This design was run with a modified .lib file in place of the original IHP SG13G2 PDK's. Gate delays, capacitances and power were changed (see the excerpt below), so these are not the results of the original IHP SG13G2. The PDK's .lef, .gds and wire RC files are unchanged.

===== src/rtl/exception_ctrl_if.sv =====
// Signal bundle between the LEGv8 datapath/decoders and the exception sequencer.
// master = datapath side, slave = exception_ctrl.
interface exception_ctrl_if #(
   parameter int N = 64
);
   logic [N-1:0] pc_in;
   logic         invalid_op;
   logic         eret;
   logic         ext_irq;
   logic         sys_sel;
   logic         flush;
   logic         exc_pc_sel;
   logic         eret_pc_sel;
   logic [N-1:0] exc_vector;
   logic         in_handler;
   logic         halt;
   logic [N-1:0] sys_rdata;
   logic         irq_pending;

   modport master (
      output pc_in, invalid_op, eret, ext_irq, sys_sel,
      input  flush, exc_pc_sel, eret_pc_sel, exc_vector, in_handler, halt,
             sys_rdata, irq_pending
   );

   modport slave (
      input  pc_in, invalid_op, eret, ext_irq, sys_sel,
      output flush, exc_pc_sel, eret_pc_sel, exc_vector, in_handler, halt,
             sys_rdata, irq_pending
   );
endinterface


===== src/rtl/exception_ctrl.sv =====
// Exception sequencer for the single-cycle LEGv8 core: entry, ERET return, double-fault halt.
// Define EXC_IRQ_EN to include the external interrupt synchronizer and pending latch.
module exception_ctrl #(
   parameter int           N           = 64,
   parameter logic [N-1:0] VECTOR_ADDR = N'(64'hD8)
) (
   input logic             clk,
   input logic             reset,
   exception_ctrl_if.slave bus
);
   localparam logic [3:0] CAUSE_INV = 4'b0001;
   localparam logic [3:0] CAUSE_IRQ = 4'b0010;

   typedef enum logic [1:0] {
      ST_IDLE    = 2'd0,
      ST_HANDLER = 2'd1,
      ST_HALTED  = 2'd2
   } state_t;

   state_t       r_state;
   state_t       w_state_nxt;
   logic [N-1:0] r_elr;
   logic [3:0]   r_esr;
   logic         w_sync_exc;
   logic         w_irq_pend;
   logic         w_enter;
   logic [3:0]   w_cause;
   logic         w_flush;
   logic         w_exc_sel;
   logic         w_eret_sel;
   logic         w_in_handler;
   logic         w_halt;

   // ERET outside a handler is treated exactly like an unrecognised opcode
   assign w_sync_exc = bus.invalid_op | bus.eret;

`ifdef EXC_IRQ_EN
   logic r_sync1;
   logic r_sync2;
   logic r_sync3;
   logic r_irq_pending;
   logic w_irq_edge;
   logic w_take_irq;

   // Two-flop synchronizer plus one history flop for rising-edge detection
   always_ff @(posedge clk or posedge reset) begin
      if (reset) begin
         r_sync1 <= 1'b0;
         r_sync2 <= 1'b0;
         r_sync3 <= 1'b0;
      end else begin
         r_sync1 <= bus.ext_irq;
         r_sync2 <= r_sync1;
         r_sync3 <= r_sync2;
      end
   end

   assign w_irq_edge = r_sync2 & ~r_sync3;
   assign w_take_irq = (r_state == ST_IDLE) & ~w_sync_exc & r_irq_pending;

   // Pending latch: a fresh edge wins over the clear of the entry being taken
   always_ff @(posedge clk or posedge reset) begin
      if (reset) begin
         r_irq_pending <= 1'b0;
      end else if (w_irq_edge) begin
         r_irq_pending <= 1'b1;
      end else if (w_take_irq) begin
         r_irq_pending <= 1'b0;
      end else begin
         r_irq_pending <= r_irq_pending;
      end
   end

   assign w_irq_pend = r_irq_pending;
`else
   logic w_ext_irq_unused;

   assign w_ext_irq_unused = bus.ext_irq;
   assign w_irq_pend       = 1'b0;
`endif

   // Next-state and datapath controls; all redirects are combinational
   always_comb begin
      w_state_nxt  = r_state;
      w_flush      = 1'b0;
      w_exc_sel    = 1'b0;
      w_eret_sel   = 1'b0;
      w_in_handler = 1'b0;
      w_halt       = 1'b0;
      w_enter      = 1'b0;
      w_cause      = CAUSE_INV;
      case (r_state)
         ST_IDLE: begin
            if (w_sync_exc | w_irq_pend) begin
               w_flush     = 1'b1;
               w_exc_sel   = 1'b1;
               w_enter     = 1'b1;
               w_cause     = w_sync_exc ? CAUSE_INV : CAUSE_IRQ;
               w_state_nxt = ST_HANDLER;
            end else begin
               w_state_nxt = ST_IDLE;
            end
         end
         ST_HANDLER: begin
            w_in_handler = 1'b1;
            if (bus.invalid_op) begin
               w_flush     = 1'b1;
               w_halt      = 1'b1;
               w_state_nxt = ST_HALTED;
            end else if (bus.eret) begin
               w_eret_sel  = 1'b1;
               w_state_nxt = ST_IDLE;
            end else begin
               w_state_nxt = ST_HANDLER;
            end
         end
         ST_HALTED: begin
            w_flush     = 1'b1;
            w_halt      = 1'b1;
            w_state_nxt = ST_HALTED;
         end
         default: begin
            w_flush     = 1'b1;
            w_halt      = 1'b1;
            w_state_nxt = ST_HALTED;
         end
      endcase
   end

   // State register
   always_ff @(posedge clk or posedge reset) begin
      if (reset) begin
         r_state <= ST_IDLE;
      end else begin
         r_state <= w_state_nxt;
      end
   end

   // ELR/ESR capture on exception entry only; a double fault leaves them intact
   always_ff @(posedge clk or posedge reset) begin
      if (reset) begin
         r_elr <= {N{1'b0}};
         r_esr <= 4'b0000;
      end else if (w_enter) begin
         r_elr <= bus.pc_in;
         r_esr <= w_cause;
      end else begin
         r_elr <= r_elr;
         r_esr <= r_esr;
      end
   end

   assign bus.flush       = w_flush;
   assign bus.exc_pc_sel  = w_exc_sel;
   assign bus.eret_pc_sel = w_eret_sel;
   assign bus.exc_vector  = VECTOR_ADDR;
   assign bus.in_handler  = w_in_handler;
   assign bus.halt        = w_halt;
   assign bus.irq_pending = w_irq_pend;
   assign bus.sys_rdata   = bus.sys_sel ? {{(N-4){1'b0}}, r_esr} : r_elr;
endmodule

===== src/flat_wrapper.sv =====
// flat-port wrapper written by rule: the top's interface ports become plain ports
module exception_ctrl_flat 
#(
   parameter int           N           = 64,
   parameter logic [N-1:0] VECTOR_ADDR = N'(64'hD8)
)
  (clk, reset, bus_pc_in, bus_invalid_op, bus_eret, bus_ext_irq, bus_sys_sel, bus_flush, bus_exc_pc_sel, bus_eret_pc_sel, bus_exc_vector, bus_in_handler, bus_halt, bus_sys_rdata, bus_irq_pending);
  exception_ctrl_if #(.N(N)) bus_i ();
  input logic clk;
  input logic reset;
  input wire logic [$bits(bus_i.pc_in)-1:0] bus_pc_in;
  input wire logic [$bits(bus_i.invalid_op)-1:0] bus_invalid_op;
  input wire logic [$bits(bus_i.eret)-1:0] bus_eret;
  input wire logic [$bits(bus_i.ext_irq)-1:0] bus_ext_irq;
  input wire logic [$bits(bus_i.sys_sel)-1:0] bus_sys_sel;
  output wire logic [$bits(bus_i.flush)-1:0] bus_flush;
  output wire logic [$bits(bus_i.exc_pc_sel)-1:0] bus_exc_pc_sel;
  output wire logic [$bits(bus_i.eret_pc_sel)-1:0] bus_eret_pc_sel;
  output wire logic [$bits(bus_i.exc_vector)-1:0] bus_exc_vector;
  output wire logic [$bits(bus_i.in_handler)-1:0] bus_in_handler;
  output wire logic [$bits(bus_i.halt)-1:0] bus_halt;
  output wire logic [$bits(bus_i.sys_rdata)-1:0] bus_sys_rdata;
  output wire logic [$bits(bus_i.irq_pending)-1:0] bus_irq_pending;
  assign bus_i.pc_in = bus_pc_in;
  assign bus_i.invalid_op = bus_invalid_op;
  assign bus_i.eret = bus_eret;
  assign bus_i.ext_irq = bus_ext_irq;
  assign bus_i.sys_sel = bus_sys_sel;
  assign bus_flush = bus_i.flush;
  assign bus_exc_pc_sel = bus_i.exc_pc_sel;
  assign bus_eret_pc_sel = bus_i.eret_pc_sel;
  assign bus_exc_vector = bus_i.exc_vector;
  assign bus_in_handler = bus_i.in_handler;
  assign bus_halt = bus_i.halt;
  assign bus_sys_rdata = bus_i.sys_rdata;
  assign bus_irq_pending = bus_i.irq_pending;
  exception_ctrl #(.N(N), .VECTOR_ADDR(VECTOR_ADDR)) u_core (.clk(clk), .reset(reset), .bus(bus_i));
endmodule

===== config.mk =====
export PLATFORM = ihp-sg13g2
export DESIGN_NAME = exception_ctrl_flat
export DESIGN_NICKNAME = d
export VERILOG_FILES = /design/src/rtl/exception_ctrl_if.sv /design/src/rtl/exception_ctrl.sv /design/src/flat_wrapper.sv
export SDC_FILE = /design/constraint.sdc
export NUM_CORES = 1
export LEC_CHECK = 0
export BUFFER_PORTS_ARGS = -buffer_cell sg13g2_buf_1
export CAP_MARGIN = 25
export CORE_MARGIN = 20
export CORE_UTILIZATION = 47
export CTS_BUF_LIST = sg13g2_buf_8
export CTS_CLUSTER_SIZE = 6
export DETAILED_ROUTE_END_ITERATION = 12
export LIB_FILES = /design/modified/sg13g2_stdcell_typ_1p20V_25C.lib
export PLACE_DENSITY = 0.83
export SLEW_MARGIN = 15
export SYNTH_ARGS = -nofsm -noshare
export SYNTH_HDL_FRONTEND = slang
export SYNTH_SLANG_ARGS = --single-unit

===== constraint.sdc =====
create_clock -name clk -period 2.15 [get_ports clk]
set_clock_uncertainty 0.2 [all_clocks]
set_input_delay 0.43 -clock clk [delete_from_list [all_inputs] [get_ports clk]]
set_output_delay 0.43 -clock clk [all_outputs]
set_load 0.01 [all_outputs]

===== ihp-sg13g2_excerpts/config.mk =====
# From ihp-sg13g2/config.mk (excerpt)
# A value set with ?= is a default, which the design's own settings replace.
export DONT_USE_CELLS += \
sg13g2_lgcp_1 \
sg13g2_sighold \
sg13g2_slgcp_1 \
sg13g2_dfrbp_2
export CORE_MARGIN ?= 17.5
export PLACE_DENSITY ?= 0.65
export MIN_ROUTING_LAYER    ?= Metal2
export MAX_ROUTING_LAYER    ?= Metal5

===== ihp-sg13g2_excerpts/tech.lef =====
# From ihp-sg13g2/lef/sg13g2_tech.lef (excerpt)
LAYER Metal2
  TYPE ROUTING ;
  DIRECTION VERTICAL ;
  PITCH 0.48 ;
  WIDTH 0.20 ;
END Metal2
LAYER Metal3
  TYPE ROUTING ;
  DIRECTION HORIZONTAL ;
  PITCH 0.42 ;
  WIDTH 0.20 ;
END Metal3
LAYER Metal4
  TYPE ROUTING ;
  DIRECTION VERTICAL ;
  PITCH 0.48 ;
  WIDTH 0.20 ;
END Metal4
LAYER Metal5
  TYPE ROUTING ;
  DIRECTION HORIZONTAL ;
  PITCH 0.42 ;
  WIDTH 0.20 ;
END Metal5
# From ihp-sg13g2/lef/sg13g2_stdcell.lef (excerpt)
SITE CoreSite
  CLASS CORE ;
  SIZE 0.48 BY 3.78 ;
END CoreSite

===== ihp-sg13g2_excerpts/setRC.tcl =====
# From ihp-sg13g2/setRC.tcl (excerpt)
# kohm/um and pF/um, for estimates until the routed wires are extracted.
set_layer_rc -layer Metal2 -resistance 2.53519E-03 -capacitance 1.69121E-04
set_layer_rc -layer Metal3 -resistance 1.54329E-03 -capacitance 1.82832E-04
set_layer_rc -layer Metal4 -resistance 6.31424E-04 -capacitance 1.66454E-04
set_layer_rc -layer Metal5 -resistance 6.84051E-04 -capacitance 8.57431E-05
set_wire_rc -signal -resistance 2.07259E-03 -capacitance 1.73072E-04
set_wire_rc -clock -resistance 2.48603E-03 -capacitance 1.44812E-04

===== ihp-sg13g2_excerpts/modified/cells.lib =====
/* Modified .lib (not the original IHP SG13G2 values) */
/* Excerpt of the modified library that the flow read. It holds, for a selection of cell families,
   the type with the most total area after synthesis of the first run. It also covers part of the
   worst setup path after layout of the first run. Some of that path's arcs have their delay table,
   with only the index points near the path's slews and loads. Further tables are examples, with
   their first few index points only. Other cells, attributes and tables are omitted. */
/* /design/modified/sg13g2_stdcell_typ_1p20V_25C.lib (modified) */
library (sg13g2_stdcell_typ_1p20V_25C) {
  delay_model : table_lookup;
  capacitive_load_unit (1,pf);
  leakage_power_unit : "1pW";
  time_unit : "1ns";
  voltage_unit : "1V";
  input_threshold_pct_fall : 50;
  input_threshold_pct_rise : 50;
  nom_voltage : 1.2;
  output_threshold_pct_fall : 50;
  output_threshold_pct_rise : 50;
  slew_lower_threshold_pct_fall : 20;
  slew_lower_threshold_pct_rise : 20;
  slew_upper_threshold_pct_fall : 80;
  slew_upper_threshold_pct_rise : 80;
  power_lut_template (POWER_7x7ds1) {
    variable_1 : input_transition_time;
    variable_2 : total_output_net_capacitance;
  }
  lu_table_template (TIMING_DELAY_7x7ds1) {
    variable_1 : input_net_transition;
    variable_2 : total_output_net_capacitance;
  }
  power_lut_template (passive_POWER_7x1ds1) {
    variable_1 : input_transition_time;
  }
  cell (sg13g2_a21o_1) {
    area : 12.7008;
    cell_leakage_power : 186.789;
    pin (X) {
      direction : "output";
      function : "((A1*A2)+B1)";
      timing () {
        related_pin : "A1";
        timing_sense : positive_unate;
        timing_type : combinational;
        cell_rise (TIMING_DELAY_7x7ds1) {
          index_1 ("0.0186, 0.0966, 0.174");
          index_2 ("0.001, 0.0234, 0.039");
          values ( \
            "0.0621919, 0.116624, 0.150514", \
            "0.0898151, 0.144343, 0.178217", \
            "0.109392, 0.164785, 0.198685" \
          );
        }
      }
    }
    pin (A1) {
      direction : "input";
      capacitance : 0.00206536;
    }
    pin (A2) {
      direction : "input";
      capacitance : 0.00213358;
    }
    pin (B1) {
      direction : "input";
      capacitance : 0.00200004;
    }
  }
  cell (sg13g2_and3_1) {
    area : 12.7008;
    cell_leakage_power : 205.327;
    pin (X) {
      direction : "output";
      function : "(A*B*C)";
      timing () {
        related_pin : "A";
        timing_sense : positive_unate;
        timing_type : combinational;
        cell_rise (TIMING_DELAY_7x7ds1) {
          index_1 ("0.0186, 0.0966, 0.174");
          index_2 ("0.001, 0.0234");
          values ( \
            "0.0899004, 0.165508", \
            "0.1217, 0.197818", \
            "0.144849, 0.222502" \
          );
        }
      }
    }
    pin (A) {
      direction : "input";
      capacitance : 0.00261179;
    }
    pin (B) {
      direction : "input";
      capacitance : 0.00258984;
    }
    pin (C) {
      direction : "input";
      capacitance : 0.00259815;
    }
  }
  cell (sg13g2_buf_1) {
    area : 7.2576;
    cell_leakage_power : 148.928;
    pin (X) {
      direction : "output";
      function : "A";
      timing () {
        related_pin : "A";
        timing_sense : positive_unate;
        timing_type : combinational;
        cell_rise (TIMING_DELAY_7x7ds1) {
          index_1 ("0.0186, 0.0966");
          index_2 ("0.001, 0.0234, 0.039");
          values ( \
            "0.0367787, 0.0853331, 0.117579", \
            "0.061401, 0.110429, 0.142727" \
          );
        }
        cell_fall (TIMING_DELAY_7x7ds1) {
          index_1 ("0.0186, 0.0966, 0.174");
          index_2 ("0.001, 0.0234");
          values ( \
            "0.0389967, 0.0798393", \
            "0.0632562, 0.105181", \
            "0.0780115, 0.120963" \
          );
        }
      }
    }
    pin (A) {
      direction : "input";
      capacitance : 0.00219549;
    }
  }
  cell (sg13g2_buf_2) {
    area : 9.072;
    pin (X) {
      direction : "output";
      function : "A";
      timing () {
        related_pin : "A";
        timing_sense : positive_unate;
        timing_type : combinational;
        cell_rise (TIMING_DELAY_7x7ds1) {
          index_1 ("0.0186, 0.0966, 0.174");
          index_2 ("0.001, 0.0468");
          values ( \
            "0.0414905, 0.0933895", \
            "0.0691962, 0.121895", \
            "0.0871224, 0.140917" \
          );
        }
      }
    }
    pin (A) {
      direction : "input";
      capacitance : 0.00254068;
    }
  }
  cell (sg13g2_dfrbpq_1) {
    area : 48.9888;
    cell_leakage_power : 867.877;
    pin (Q) {
      direction : "output";
      function : "IQ";
      timing () {
        related_pin : "CLK";
        timing_sense : non_unate;
        timing_type : rising_edge;
        cell_rise (TIMING_DELAY_7x7ds1) {
          index_1 ("0.0186, 0.0966, 0.174");
          index_2 ("0.001, 0.0234");
          values ( \
            "0.14537, 0.206047", \
            "0.180311, 0.241523", \
            "0.204183, 0.265283" \
          );
        }
      }
    }
    pin (CLK) {
      direction : "input";
      capacitance : 0.00238192;
      internal_power () {
        rise_power (passive_POWER_7x1ds1) {
          index_1 ("0.0186, 0.0966, 0.174");
          values ( \
            "0.0124829, 0.0120464, 0.0120762" \
          );
        }
      }
    }
    pin (D) {
      direction : "input";
      capacitance : 0.00122087;
    }
    pin (RESET_B) {
      direction : "input";
      capacitance : 0.00437453;
    }
    ff (IQ,IQN) {
      clear : "RESET_B'";
      clocked_on : "CLK";
      next_state : "D";
    }
  }
  cell (sg13g2_inv_1) {
    area : 5.4432;
    cell_leakage_power : 115.296;
    pin (Y) {
      direction : "output";
      function : "!(A)";
      timing () {
        related_pin : "A";
        timing_sense : negative_unate;
        timing_type : combinational;
        cell_rise (TIMING_DELAY_7x7ds1) {
          index_1 ("0.0186, 0.0966, 0.174");
          index_2 ("0.001, 0.0234");
          values ( \
            "0.0178913, 0.0738603", \
            "0.0346551, 0.11082", \
            "0.0430296, 0.140096" \
          );
        }
      }
    }
    pin (A) {
      direction : "input";
      capacitance : 0.00197854;
    }
  }
  cell (sg13g2_mux2_1) {
    area : 18.144;
    cell_leakage_power : 463.117;
    pin (X) {
      direction : "output";
      function : "(!S*A0)+(S*A1)";
      timing () {
        related_pin : "A0";
        timing_sense : positive_unate;
        timing_type : combinational;
        cell_rise (TIMING_DELAY_7x7ds1) {
          index_1 ("0.0186, 0.0966, 0.174");
          index_2 ("0.001, 0.0234, 0.039");
          values ( \
            "0.0606548, 0.114873, 0.148953", \
            "0.08792, 0.142394, 0.176548", \
            "0.106474, 0.161633, 0.195897" \
          );
        }
      }
      internal_power () {
        related_pin : "S";
        rise_power (POWER_7x7ds1) {
          index_1 ("0.0186, 0.0966, 0.174");
          index_2 ("0.001, 0.0234");
          values ( \
            "0.0100752, 0.0104977", \
            "0.00997383, 0.0103749", \
            "0.0099392, 0.0102617" \
          );
        }
      }
    }
    pin (A0) {
      direction : "input";
      capacitance : 0.00191858;
    }
    pin (A1) {
      direction : "input";
      capacitance : 0.00199038;
    }
    pin (S) {
      direction : "input";
      capacitance : 0.00348471;
    }
  }
  cell (sg13g2_nand2b_1) {
    area : 9.072;
    cell_leakage_power : 209.647;
    pin (Y) {
      direction : "output";
      function : "!(!A_N*B)";
      timing () {
        related_pin : "A_N";
        timing_sense : positive_unate;
        timing_type : combinational;
        cell_rise (TIMING_DELAY_7x7ds1) {
          index_1 ("0.0186, 0.0966");
          index_2 ("0.001, 0.0234, 0.039");
          values ( \
            "0.0421928, 0.095226, 0.130478", \
            "0.0692073, 0.122703, 0.158106" \
          );
        }
      }
    }
    pin (A_N) {
      direction : "input";
      capacitance : 0.00204038;
    }
    pin (B) {
      direction : "input";
      capacitance : 0.00275309;
    }
  }
  cell (sg13g2_nor2b_1) {
    area : 9.072;
    cell_leakage_power : 147.192;
    pin (Y) {
      direction : "output";
      function : "!(A+!B_N)";
      timing () {
        related_pin : "A";
        timing_sense : negative_unate;
        timing_type : combinational;
        cell_fall (TIMING_DELAY_7x7ds1) {
          index_1 ("0.0186, 0.0966");
          index_2 ("0.001, 0.0234");
          values ( \
            "0.0129003, 0.0434904", \
            "0.0254167, 0.0706749" \
          );
        }
      }
      internal_power () {
        related_pin : "B_N";
        rise_power (POWER_7x7ds1) {
          index_1 ("0.0186, 0.0966");
          index_2 ("0.001, 0.0234");
          values ( \
            "0.00432218, 0.00448787", \
            "0.00422349, 0.00443557" \
          );
        }
      }
    }
    pin (A) {
      direction : "input";
      capacitance : 0.00271884;
    }
    pin (B_N) {
      direction : "input";
      capacitance : 0.00210731;
    }
  }
  cell (sg13g2_o21ai_1) {
    area : 9.072;
    cell_leakage_power : 127.906;
    pin (Y) {
      direction : "output";
      function : "!((A1+A2)*B1)";
      timing () {
        related_pin : "A1";
        timing_sense : negative_unate;
        timing_type : combinational;
        cell_rise (TIMING_DELAY_7x7ds1) {
          index_1 ("0.0186, 0.0966");
          index_2 ("0.001, 0.0234");
          values ( \
            "0.0561469, 0.187847", \
            "0.0800926, 0.215067" \
          );
        }
      }
    }
    pin (A1) {
      direction : "input";
      capacitance : 0.00333783;
    }
    pin (A2) {
      direction : "input";
      capacitance : 0.00330719;
    }
    pin (B1) {
      direction : "input";
      capacitance : 0.00317753;
    }
  }
  cell (sg13g2_or3_1) {
    area : 12.7008;
    cell_leakage_power : 187.761;
    pin (X) {
      direction : "output";
      function : "(A+B+C)";
      timing () {
        related_pin : "A";
        timing_sense : positive_unate;
        timing_type : combinational;
        cell_rise (TIMING_DELAY_7x7ds1) {
          index_1 ("0.0186, 0.0966");
          index_2 ("0.001, 0.0234, 0.039");
          values ( \
            "0.0438984, 0.089894, 0.119617", \
            "0.0717006, 0.117964, 0.14766" \
          );
        }
      }
    }
    pin (A) {
      direction : "input";
      capacitance : 0.0022051;
    }
    pin (B) {
      direction : "input";
      capacitance : 0.00214849;
    }
    pin (C) {
      direction : "input";
      capacitance : 0.00204262;
    }
  }
  cell (sg13g2_tiehi) {
    area : 7.2576;
    cell_leakage_power : 66.1954;
    pin (L_HI) {
      direction : "output";
      function : "1";
    }
  }
  cell (sg13g2_xor2_1) {
    area : 14.5152;
    cell_leakage_power : 349.304;
    pin (X) {
      direction : "output";
      function : "(A^B)";
      timing () {
        related_pin : "A";
        timing_sense : non_unate;
        timing_type : combinational;
        cell_rise (TIMING_DELAY_7x7ds1) {
          index_1 ("0.0186, 0.0966, 0.174");
          index_2 ("0.001, 0.0234");
          values ( \
            "0.060488, 0.196387", \
            "0.0899598, 0.23048", \
            "0.107996, 0.259179" \
          );
        }
      }
    }
    pin (A) {
      direction : "input";
      capacitance : 0.00528565;
    }
    pin (B) {
      direction : "input";
      capacitance : 0.00472476;
    }
  }
}

Results with the modified .lib:
# The excerpt's cells in the synthesized netlist of the first run
synth_cells_by_type:
  columns: ["cell_type", "count", "total_area_um2"]
  rows:
  - ["dfrbpq_1", 67, 3282.2]
  - ["mux2_1", 65, 1179.4]
  - ["nor2b_1", 64, 580.6]
  - ["buf_1", 72, 522.5]
  - ["inv_1", 3, 16.3]
  - ["xor2_1", 1, 14.5]
  - ["a21o_1", 1, 12.7]
  - ["and3_1", 1, 12.7]
  - ["or3_1", 1, 12.7]
  - ["nand2b_1", 1, 9.1]
  - ["o21ai_1", 1, 9.1]
  - ["tiehi", 1, 7.3]
  - ["other types (5)", 12, 303.0]
  - ["all cells", 290, 5962.1]

# Slew, load and delay along the final worst setup path of the first run
# Extracted parasitics: loads include the wires, and delays are computed at the effective capacitance, not at the whole load.
layout_launch:
  path_kind: "input-to-output"
  port_arrival_ns: 0.4300
layout_path_arcs:
  columns: ["cell_type", "pins", "edge_in_out", "input_wire_delay_ns", "input_slew_ns", "fanout", "load_cap_pF", "cell_delay_ns", "t_out_ns"]
  rows:
  - ["buf_1", "A -> X", "rise -> rise", 0.0000, 0.0001, 7, 0.0305, 0.0938, 0.5238]
  - ["buf_2", "A -> X", "rise -> rise", 0.0002, 0.0961, 8, 0.0437, 0.1174, 0.6414]
  - ["buf_1", "A -> X", "rise -> rise", 0.0014, 0.0729, 6, 0.0204, 0.0962, 0.7390]
  - ["buf_1", "A -> X", "rise -> rise", 0.0003, 0.0673, 7, 0.0266, 0.1073, 0.8466]
  - ["nor2b_1", "A -> Y", "rise -> fall", 0.0004, 0.0846, 1, 0.0026, 0.0266, 0.8737]
  - ["buf_1", "A -> X", "fall -> fall", 0.0000, 0.0168, 1, 0.0166, 0.0667, 0.9404]
layout_capture:
  arrival_ns: 0.9407
  t_required_ns: 1.5200
  path_slack_ns: 0.5793

Results with the modified .lib:
==> metrics.txt, run 1 <==
hold path start u_core.r_esr[0]; Syn-to-layout area delta 22.7%; Worst VDD drop 5.11 mV; Avg WL per Cell 26.5 um; via count ~2200; dpl ws 0.567 ns; n_taps 0; CP peak stage delay 0.12 ns; DRT Wirelength 12500 um; Seq/Total Area, Yosys 0.551; pins over their fanout limit 1; Worst path most repeated cell buf_1; Rel. slew slack 0.935; layout cell share with drive strength beyond 1 0.0426; Iter 0 DRT Violations 97; Worst Tran Pin Value 0.163 ns; core area 0.0123 mm2; Global Route Usage Sum 0.0727; Finished Core Util 0.594; CP endpoint kind output port; synthesized area per cell ~20 um2; simple logic cell fraction of the synthesized area 0.107; setup TNS after final layout 0 ns; CP max FO 8; total chip power 5.10 mW; leakage 449 nW; RSZ-0062 raised after global routing false; Hold-fix buffers, CTS 0; Root Driver buf_8; count leader, synth buf_1; XOR/XNOR share of the synthesized area 0.00243; number of synthesized register bits between 60 and 70; DR WL Metal4 ~34 um; main area contributors after synthesis dfrbpq_1, mux2_1, nor2b_1; initial core utilization 0.484; min cycle time layout 1.57 ns; pin count of the biggest net entering global routing 17; Compound-Gate Fraction of Synth Area 0.00365; first-pass GRT wire length roughly 18000 um; GPL Wtd Cong between 0.6 and 0.7; post-synth cell types 17; violated checks fanout limit; CTS tree done; clock buffer depth 2; # IOs 204; Via density 4.67; htree depth 4; status finished with violations; Layout Nets 529; most used flip-flop cell after synthesis dfrbpq_1; Final Max Tran Viols 0; CTS sink cnt 67; Die X approximately 150 um; Slowest cell on crit path buf_2; # DRC 0; crit path launch bus_sys_sel; hpwl dp between 10000 and 15000 um; Synth area leader dfrbpq_1; largest family of logic cells by synthesized area multiplexers; 1st-pass router iterations 4; Post-CTS Setup Bufs 0; top-area cell type share of the netlist area 0.551; FMAX 0.637 GHz; CP Data Required Time 1.52 ns; worst-path cell chain buf_1, buf_2, buf_1, buf_1, nor2b_1, buf_1; delay-heaviest family, CP buffers and inverters; # diodes 0; multiplexer area fraction after synthesis 0.198; commonest cells in the netlist buf_1, dfrbpq_1, mux2_1; antenna violations before repair 0; worst path arrival time 0.94 ns; Worst-path clk slew 0.02 ns; CP Class in2out; CP bufs+invs 5; routed wl Metal3 between 6000 and 7000 um; final worst slack slightly below 0.6 ns; wl on Metal2 6220 um; Netlist Area Pre-Place 0.00596 mm2; Power Density 697 mW/mm2; total CTS buffers 17; CP Launch Type input port; # resized after CTS 0; # Max-Cap Violations 0; vias in the first global route approximately 2500; die height 153 um; warnings from Yosys 1; # port buffers 137; final hold violation count 0; final setup violation count 0; die area 0.0233 mm2; RR Startpoint u_core.r_state[0]; antenna-violating nets left 0; HP Class reg2reg; row count 29; total grt overflow 0; Synth Instances 290; insertion delay to the later sink of the worst-skew pair 0.15 ns; Tcrit/Tclk final 0.731
kinds of logic (layout without fill, tap and decap cells):
kind of cell              Yosys count  count (layout)
buffers and inverters              83             200
and+or+nand+nor                    70              70
DFF                                67              67
muxes                              65              65
other                               2              65
AOI/OAI and AO/OA                   2               2
xor gates and xnor gates            1               1
registers in the layout, indices dropped and copies added (netlist names):
register	cells
u_core.r_state	2
u_core.r_elr	64
u_core.r_esr	1
cell type report:
cell class / count / area, um2
Fill cell: 635 / 5000
Clock buffer: 17 / 401
Sequential cell: 67 / 3280
Inverter: 3 / 16.3
Multi-Input combinational cell: 138 / 1860
Tie cell: 65 / 472
Timing Repair Buffer: 167 / 1220
Clock inverter: 13 / 70.8
power breakdown:
part / total [mW] / switching (mW) / internal (mW)
clock: 0.958 / 0.319 / 0.639
sequential: 3.01 / 0.169 / 2.84
combinational: 1.13 / 0.388 / 0.745
total: 5.10 / 0.876 / 4.22
per-stage QoR:
step	area (um2)	cells	hold slack, ns
5_1_grt	7310	470	0.0643
4_1_cts	7310	470	0.0510
6_report	7310	470	0.0489
3_5_place_dp	6840	440	0.0460
3_3_place_gp	6840	440	0.0333
2_1_floorplan	6420	353	0.0243
routing by layer:
metal | vias to the layer above | part of all wire | track usage
Metal1 | 1207 | - | -
Metal2 | 980 | 0.50 | 0.173
Metal3 | 6 | 0.50 | 0.124
Metal4 | 0 | 0.0027 | 0
Metal5 | - | 0 | 0
path summary, 6_finish.rpt:
path                               endpoint  slack (ns)  depth (start not counted)
min reg2reg                 u_core.r_esr[0]        0.05                          1
min                         u_core.r_esr[0]        0.05                          1
max                        bus_sys_rdata[1]        0.58                          6
min in group asynchronous  u_core.r_elr[42]        0.38                          2
max reg2reg                u_core.r_elr[44]        0.94                          5
max in group asynchronous   u_core.r_elr[5]        0.95                          5
layout by cell type, fill, tap and decap left out, types with 2 or more instances in the layout:
cell / n
buf_1: 165
buf_2: 2
buf_8: 17
dfrbpq_1: 67
inv_1: 16
mux2_1: 65
nor2_1: 2
nor2b_1: 64
tiehi: 4
tielo: 61
No activity file was read; power rests on OpenSTA's default activity.
==> run 2: changes to the inputs <==
clock period = 1.5 ns   (was 2.15 ns; I/O delays follow)
Results with the modified .lib:
==> metrics.txt, run 2 (synthesized netlist as in run 1, its figures left out) <==
status finished with violations (unchanged); violated checks fanout limit (unchanged); most frequent cells in the layout buf_1, dfrbpq_1, mux2_1 (unchanged); # diodes 0 (unchanged); # Max-Cap Violations 0 (unchanged); Avg WL per Cell 26.7 um (was 26.5 um); Worst Tran Pin Value 0.160 ns (was 0.163 ns); # IOs 204 (unchanged); Die X 153 um (unchanged); die area 0.0233 mm2 (unchanged); filler cell count 629 (was 635); vias in the first global route 2521 (was 2484); hpwl dp 10900 um (was 10600 um); via count 2189 (was 2193); Slowest cell on crit path buf_1 (was buf_2); n_taps 0 (unchanged); total chip power 7.31 mW (was 5.10 mW); worst-path cell chain buf_1, buf_4, buf_4, nor2b_1, buf_1 (was buf_1, buf_2, buf_1, buf_1, nor2b_1, buf_1); r2r endpoint u_core.r_elr[33] (was u_core.r_elr[44]); insertion delay to the later sink of the worst-skew pair 0.15 ns (about the same); core area 0.0123 mm2 (unchanged); DRT Wirelength 12700 um (was 12500 um); # DRC 0 (unchanged); CP Data Required Time 1.00 ns (was 1.52 ns); antenna-violating nets left 0 (unchanged); CTS sink cnt 67 (unchanged); # port buffers 137 (unchanged); total CTS buffers 17 (unchanged); pin count of the biggest net entering global routing 17 (unchanged); 1st-pass router iterations 4 (unchanged); RR Startpoint u_core.r_state[0] (unchanged); setup TNS after final layout 0 ns (unchanged); CP max FO 8 (unchanged); Worst-path clk slew 0.02 ns (about the same); CP peak stage delay 0.12 ns (about the same); CP endpoint kind output port (unchanged); Post-CTS Setup Bufs 0 (unchanged); Worst Reg-to-Reg Cells 4 (was 5); initial core utilization 0.484 (unchanged); Layout Nets 534 (was 529); commonest non-fill, non-tap cell in the layout buf_1 (unchanged); RSZ-0062 raised after global routing false (unchanged); Iter 0 DRT Violations 39 (was 97); Global Route Usage Sum 0.0749 (was 0.0727); crit path launch bus_sys_sel (unchanged); Rel. slew slack 0.936 (was 0.935); R2R setup slack 0.44 ns (was 0.94 ns); Tcrit/Tclk final 0.809; die height 153 um (unchanged); HP Class reg2reg (unchanged); antenna violations before repair 0 (unchanged); total grt overflow 0 (unchanged); leakage 445 nW (was 449 nW); Root Driver buf_8 (unchanged); first-pass GRT wire length 18900 um (was 18300 um); CTS tree done (unchanged); max reg flops 64 (unchanged); # resized after CTS 0 (unchanged); top flop regs u_core.r_elr: 64 flops, u_core.r_state: 2 flops, u_core.r_esr: 1 flops (unchanged); Via density 4.61 (was 4.67); FMAX roughly 0.8 GHz; Power Density 988 mW/mm2 (was 697 mW/mm2); GPL Wtd Cong 0.604 (was 0.608); CP Launch Type input port (unchanged); Final Max Tran Viols 0 (unchanged); htree depth 4 (unchanged); Syn-to-layout area delta 24.1% (was 22.7%); Top reg by flops u_core.r_elr (unchanged); final setup violation count 0 (unchanged); row count 29 (unchanged); final hold violation count 0 (unchanged); Worst VDD drop 10.9 mV (was 5.11 mV); Hold-fix buffers, CTS 0 (unchanged); layout cell share with drive strength beyond 1 0.0589 (was 0.0426); CP Class in2out (unchanged); Worst Setup EP bus_sys_rdata[60] (was bus_sys_rdata[1]); pins over their fanout limit 1 (unchanged); clock buffer depth 2 (unchanged); worst path arrival time 0.71 ns (was 0.94 ns); min cycle time layout 1.21 ns
==> run 2: cell count changes in the layout (fill, tap and decap cells not counted), sizes merged <==
cell and change:
buf +5
==> run 2: worst min path at each step <==
| stage | start | to | slack (ns) | cells after the start |
|---|---|---|---|---|
| 2_1_floorplan | u_core.r_state[1] | u_core.r_state[0] | 0.02 | 1 |
| 3_3_place_gp | u_core.r_state[1] | u_core.r_state[0] | 0.03 | 1 |
| 3_5_place_dp | u_core.r_esr[0] | u_core.r_esr[0] | 0.05 | 1 |
| 4_1_cts | u_core.r_state[1] | u_core.r_state[0] | 0.05 | 1 |
| 5_1_grt | u_core.r_state[1] | u_core.r_state[0] | 0.06 | 1 |
| 6_report | u_core.r_esr[0] | u_core.r_esr[0] | 0.05 | 1 |
==> run 2: worst max-delay path: cells and delay by family <==
| family | cells | cell delay (ns) |
|---|---|---|
| AND/OR/NAND/NOR | 1 | 0.02 |
| buffers and inverters | 4 | 0.39 |
==> run 2: per-stage QoR <==
stage	std cells	cell area, um2	setup WS [ns]	hold WS (ns)	utilization
CTS	475	7400	0.275	0.0515	0.601
finish	475	7400	0.287	0.0490	0.601
global placement	445	6930	0.279	0.0344	0.563
global route	475	7400	0.243	0.0624	0.601
detailed placement	445	6930	0.274	0.0450	0.563
floorplan	353	6420	0.383	0.0243	-
==> run 2: power breakdown <==
part | internal, mW | total [mW] | switching [mW]
logic | 1.08 | 1.64 | 0.560
registers | 4.07 | 4.30 | 0.234
clock network | 0.915 | 1.37 | 0.454
==> run 2: metal layers <==
metal	wire [um]	track usage	vias to the layer above
Metal2	6380	0.178	956
Metal1	-	-	1222
Metal4	94	0	0
Metal3	6230	0.127	11
Metal5	0	0	-
==> run 2: area by class of cell <==
| cell class | count | area (um2) | share of cell area |
|---|---|---|---|
| sequential | 67 | 3280 | 0.443 |
| inverter | 3 | 18.1 | 0.00245 |
| clock inverter | 13 | 70.8 | 0.00956 |
| clock buffer | 17 | 401 | 0.0542 |
| tie | 65 | 472 | 0.0637 |
| timing repair buffer | 172 | 1300 | 0.176 |
| multi-input combinational | 138 | 1860 | 0.251 |
==> run 3: changes to the inputs <==
CORE_UTILIZATION = 42   (was 47)
PLACE_DENSITY = 0.79   (was 0.83)
clock period = 1.1 ns   (was 1.5 ns; I/O delays follow)
Results with the modified .lib:
==> metrics.txt, run 3 (synthesized netlist as in run 1, its figures left out) <==
pin count of the biggest net entering global routing 17 (unchanged); row count 30 (was 29); Worst-path clk slew 0.02 ns (about the same); final hold violation count 0 (unchanged); Slowest cell on crit path dfrbpq_1 (was buf_1); Finished Core Util 0.554 (was 0.601); Worst Reg-to-Reg Cells 4 (unchanged); core area 0.0134 mm2 (was 0.0123 mm2); Avg WL per Cell 26.7 um (about the same); most frequent cells in the layout buf_1, dfrbpq_1, mux2_1 (unchanged); worst path arrival time 0.60 ns (was 0.71 ns); # diodes 0 (unchanged); R2R setup slack 0.12 ns (was 0.44 ns); # IOs 204 (unchanged); commonest non-fill, non-tap cell in the layout buf_1 (unchanged); die height 159 um (was 153 um); Worst Tran Pin Value 0.158 ns (was 0.160 ns); Worst VDD drop 28.1 mV (was 10.9 mV); total grt overflow 0 (unchanged); layout cell share with drive strength beyond 1 0.0779 (was 0.0589); die area 0.0253 mm2 (was 0.0233 mm2); Power Density 1340 mW/mm2 (was 988 mW/mm2); CTS tree done (unchanged); CP endpoint kind output port (unchanged); max reg flops 64 (unchanged); violated checks fanout limit (unchanged); Worst Setup EP bus_exc_pc_sel (was bus_sys_rdata[60]); total CTS buffers 17 (unchanged); Top reg by flops u_core.r_elr (unchanged); Final Max Tran Viols 0 (unchanged); CP Launch Type flip-flop (was input port); final setup violation count 0 (unchanged); HP Class in2reg (was reg2reg); antenna-violating nets left 0 (unchanged); FMAX 0.981 GHz; Layout Nets 534 (unchanged); RSZ-0062 raised after global routing false (unchanged); CP Data Required Time 0.68 ns (was 1.00 ns); insertion delay to the later sink of the worst-skew pair 0.15 ns (about the same); via count 2173 (was 2189); first-pass GRT wire length 18800 um (was 18900 um); worst-path cell chain or3_1, inv_1, buf_1 (was buf_1, buf_4, buf_4, nor2b_1, buf_1); leakage 523 nW (was 445 nW); FF/Latch Area 0.00328 mm2 (unchanged); status finished with violations (unchanged); r2r endpoint u_core.r_elr[12] (was u_core.r_elr[33]); Global Route Usage Sum 0.0685 (was 0.0749); Rel. slew slack 0.937 (was 0.936); # DRC 0 (unchanged); CP peak stage delay 0.20 ns (was 0.12 ns); 1st-pass router iterations 4 (unchanged); Root Driver buf_8 (unchanged); vias in the first global route 2488 (was 2521); Die X 159 um (was 153 um); htree depth 4 (unchanged); hpwl dp 10900 um (about the same); # port buffers 137 (unchanged); clock buffer depth 2 (unchanged); setup TNS after final layout 0 ns (unchanged); n_taps 0 (unchanged); top flop regs u_core.r_elr: 64 flops, u_core.r_state: 2 flops, u_core.r_esr: 1 flops (unchanged); Via density 4.57 (was 4.61); min cycle time layout 1.02 ns; DRT Wirelength 12700 um (about the same); RR Startpoint u_core.r_state[0] (unchanged); crit path launch u_core.r_state[0] (was bus_sys_sel); antenna violations before repair 0 (unchanged); pins over their fanout limit 1 (unchanged); CP Class reg2out (was in2out); Tcrit/Tclk final 0.926; Post-CTS Setup Bufs 0 (unchanged); CP max FO 6 (was 8); Iter 0 DRT Violations 53 (was 39); filler cell count 722 (was 629); multi-input combinational cell area 0.00186 mm2 (unchanged); Syn-to-layout area delta 25.0% (was 24.1%); initial core utilization 0.443 (was 0.484); CTS sink cnt 67 (unchanged); GPL Wtd Cong 0.590 (was 0.604); # Max-Cap Violations 0 (unchanged)
[run 3: changes by cell type in the layout (fill, tap and decap cells not counted)]
cell,previous run,this run
buf_1,163,153
buf_2,4,12
buf_4,4,3
buf_8,18,20
dlygate4sd3_1,0,1
[run 3: per-layer routing]
metal,GRT usage,part of all wire,wire length (um)
Metal2,0.169,0.54,6900
Metal5,0,0,0
Metal3,0.111,0.45,5750
Metal4,0,0.0039,49
[run 3: worst max-delay path: cells and delay by family, from the launching register on]
family,cells,cell delay (ns)
flops,1,0.20
simple gates,1,0.15
buf+inv,2,0.10
[run 3: cell type report]
cell class	instances	share of cell area
tie cells	65	0.0633
flip-flops and latches	67	0.441
clock buffers	17	0.0538
repair buffers	172	0.181
multi-input cells	138	0.249
inverters	3	0.00244
clock inverters	13	0.00950
[run 3: power breakdown]
group / internal, mW / switching, mW
registers: 5.55 / 0.327
logic: 1.50 / 0.744
clock network: 1.25 / 0.627
[run 3: stage by stage]
| step | instances | hold WS (ns) | setup WS, ns | power (mW) | area (um2) |
|---|---|---|---|---|---|
| floorplan | 353 | 0.0243 | 0.0627 | 7.56 | 6420 |
| global placement | 444 | 0.0342 | 0.0534 | 8.09 | 6960 |
| detailed placement | 444 | 0.0430 | 0.0289 | 8.17 | 6960 |
| CTS | 474 | 0.00242 | 0.0669 | 10.1 | 7430 |
| global route | 475 | 0.000143 | 0.0242 | 10.4 | 7450 |
| finish | 475 | 0.0138 | 0.0810 | 10.0 | 7450 |
[run 3: how the worst min path moves through the flow]
| stage | endpoint | cells after the start | start |
|---|---|---|---|
| final | u_core.r_elr[5] | 2 | bus_pc_in[5] |
| after detailed placement | u_core.r_esr[0] | 1 | u_core.r_esr[0] |
| after global routing | u_core.r_elr[31] | 2 | bus_pc_in[31] |
| after floorplan | u_core.r_state[0] | 1 | u_core.r_state[1] |
| after global placement | u_core.r_state[0] | 1 | u_core.r_state[1] |
| after CTS | u_core.r_elr[31] | 2 | bus_pc_in[31] |
[run 3: what timing repair did]
action                                 4_1_cts  5_1_grt
endpoints found under the hold margin        0        1
resized for setup                            0        0
hold buffers                                 0        1
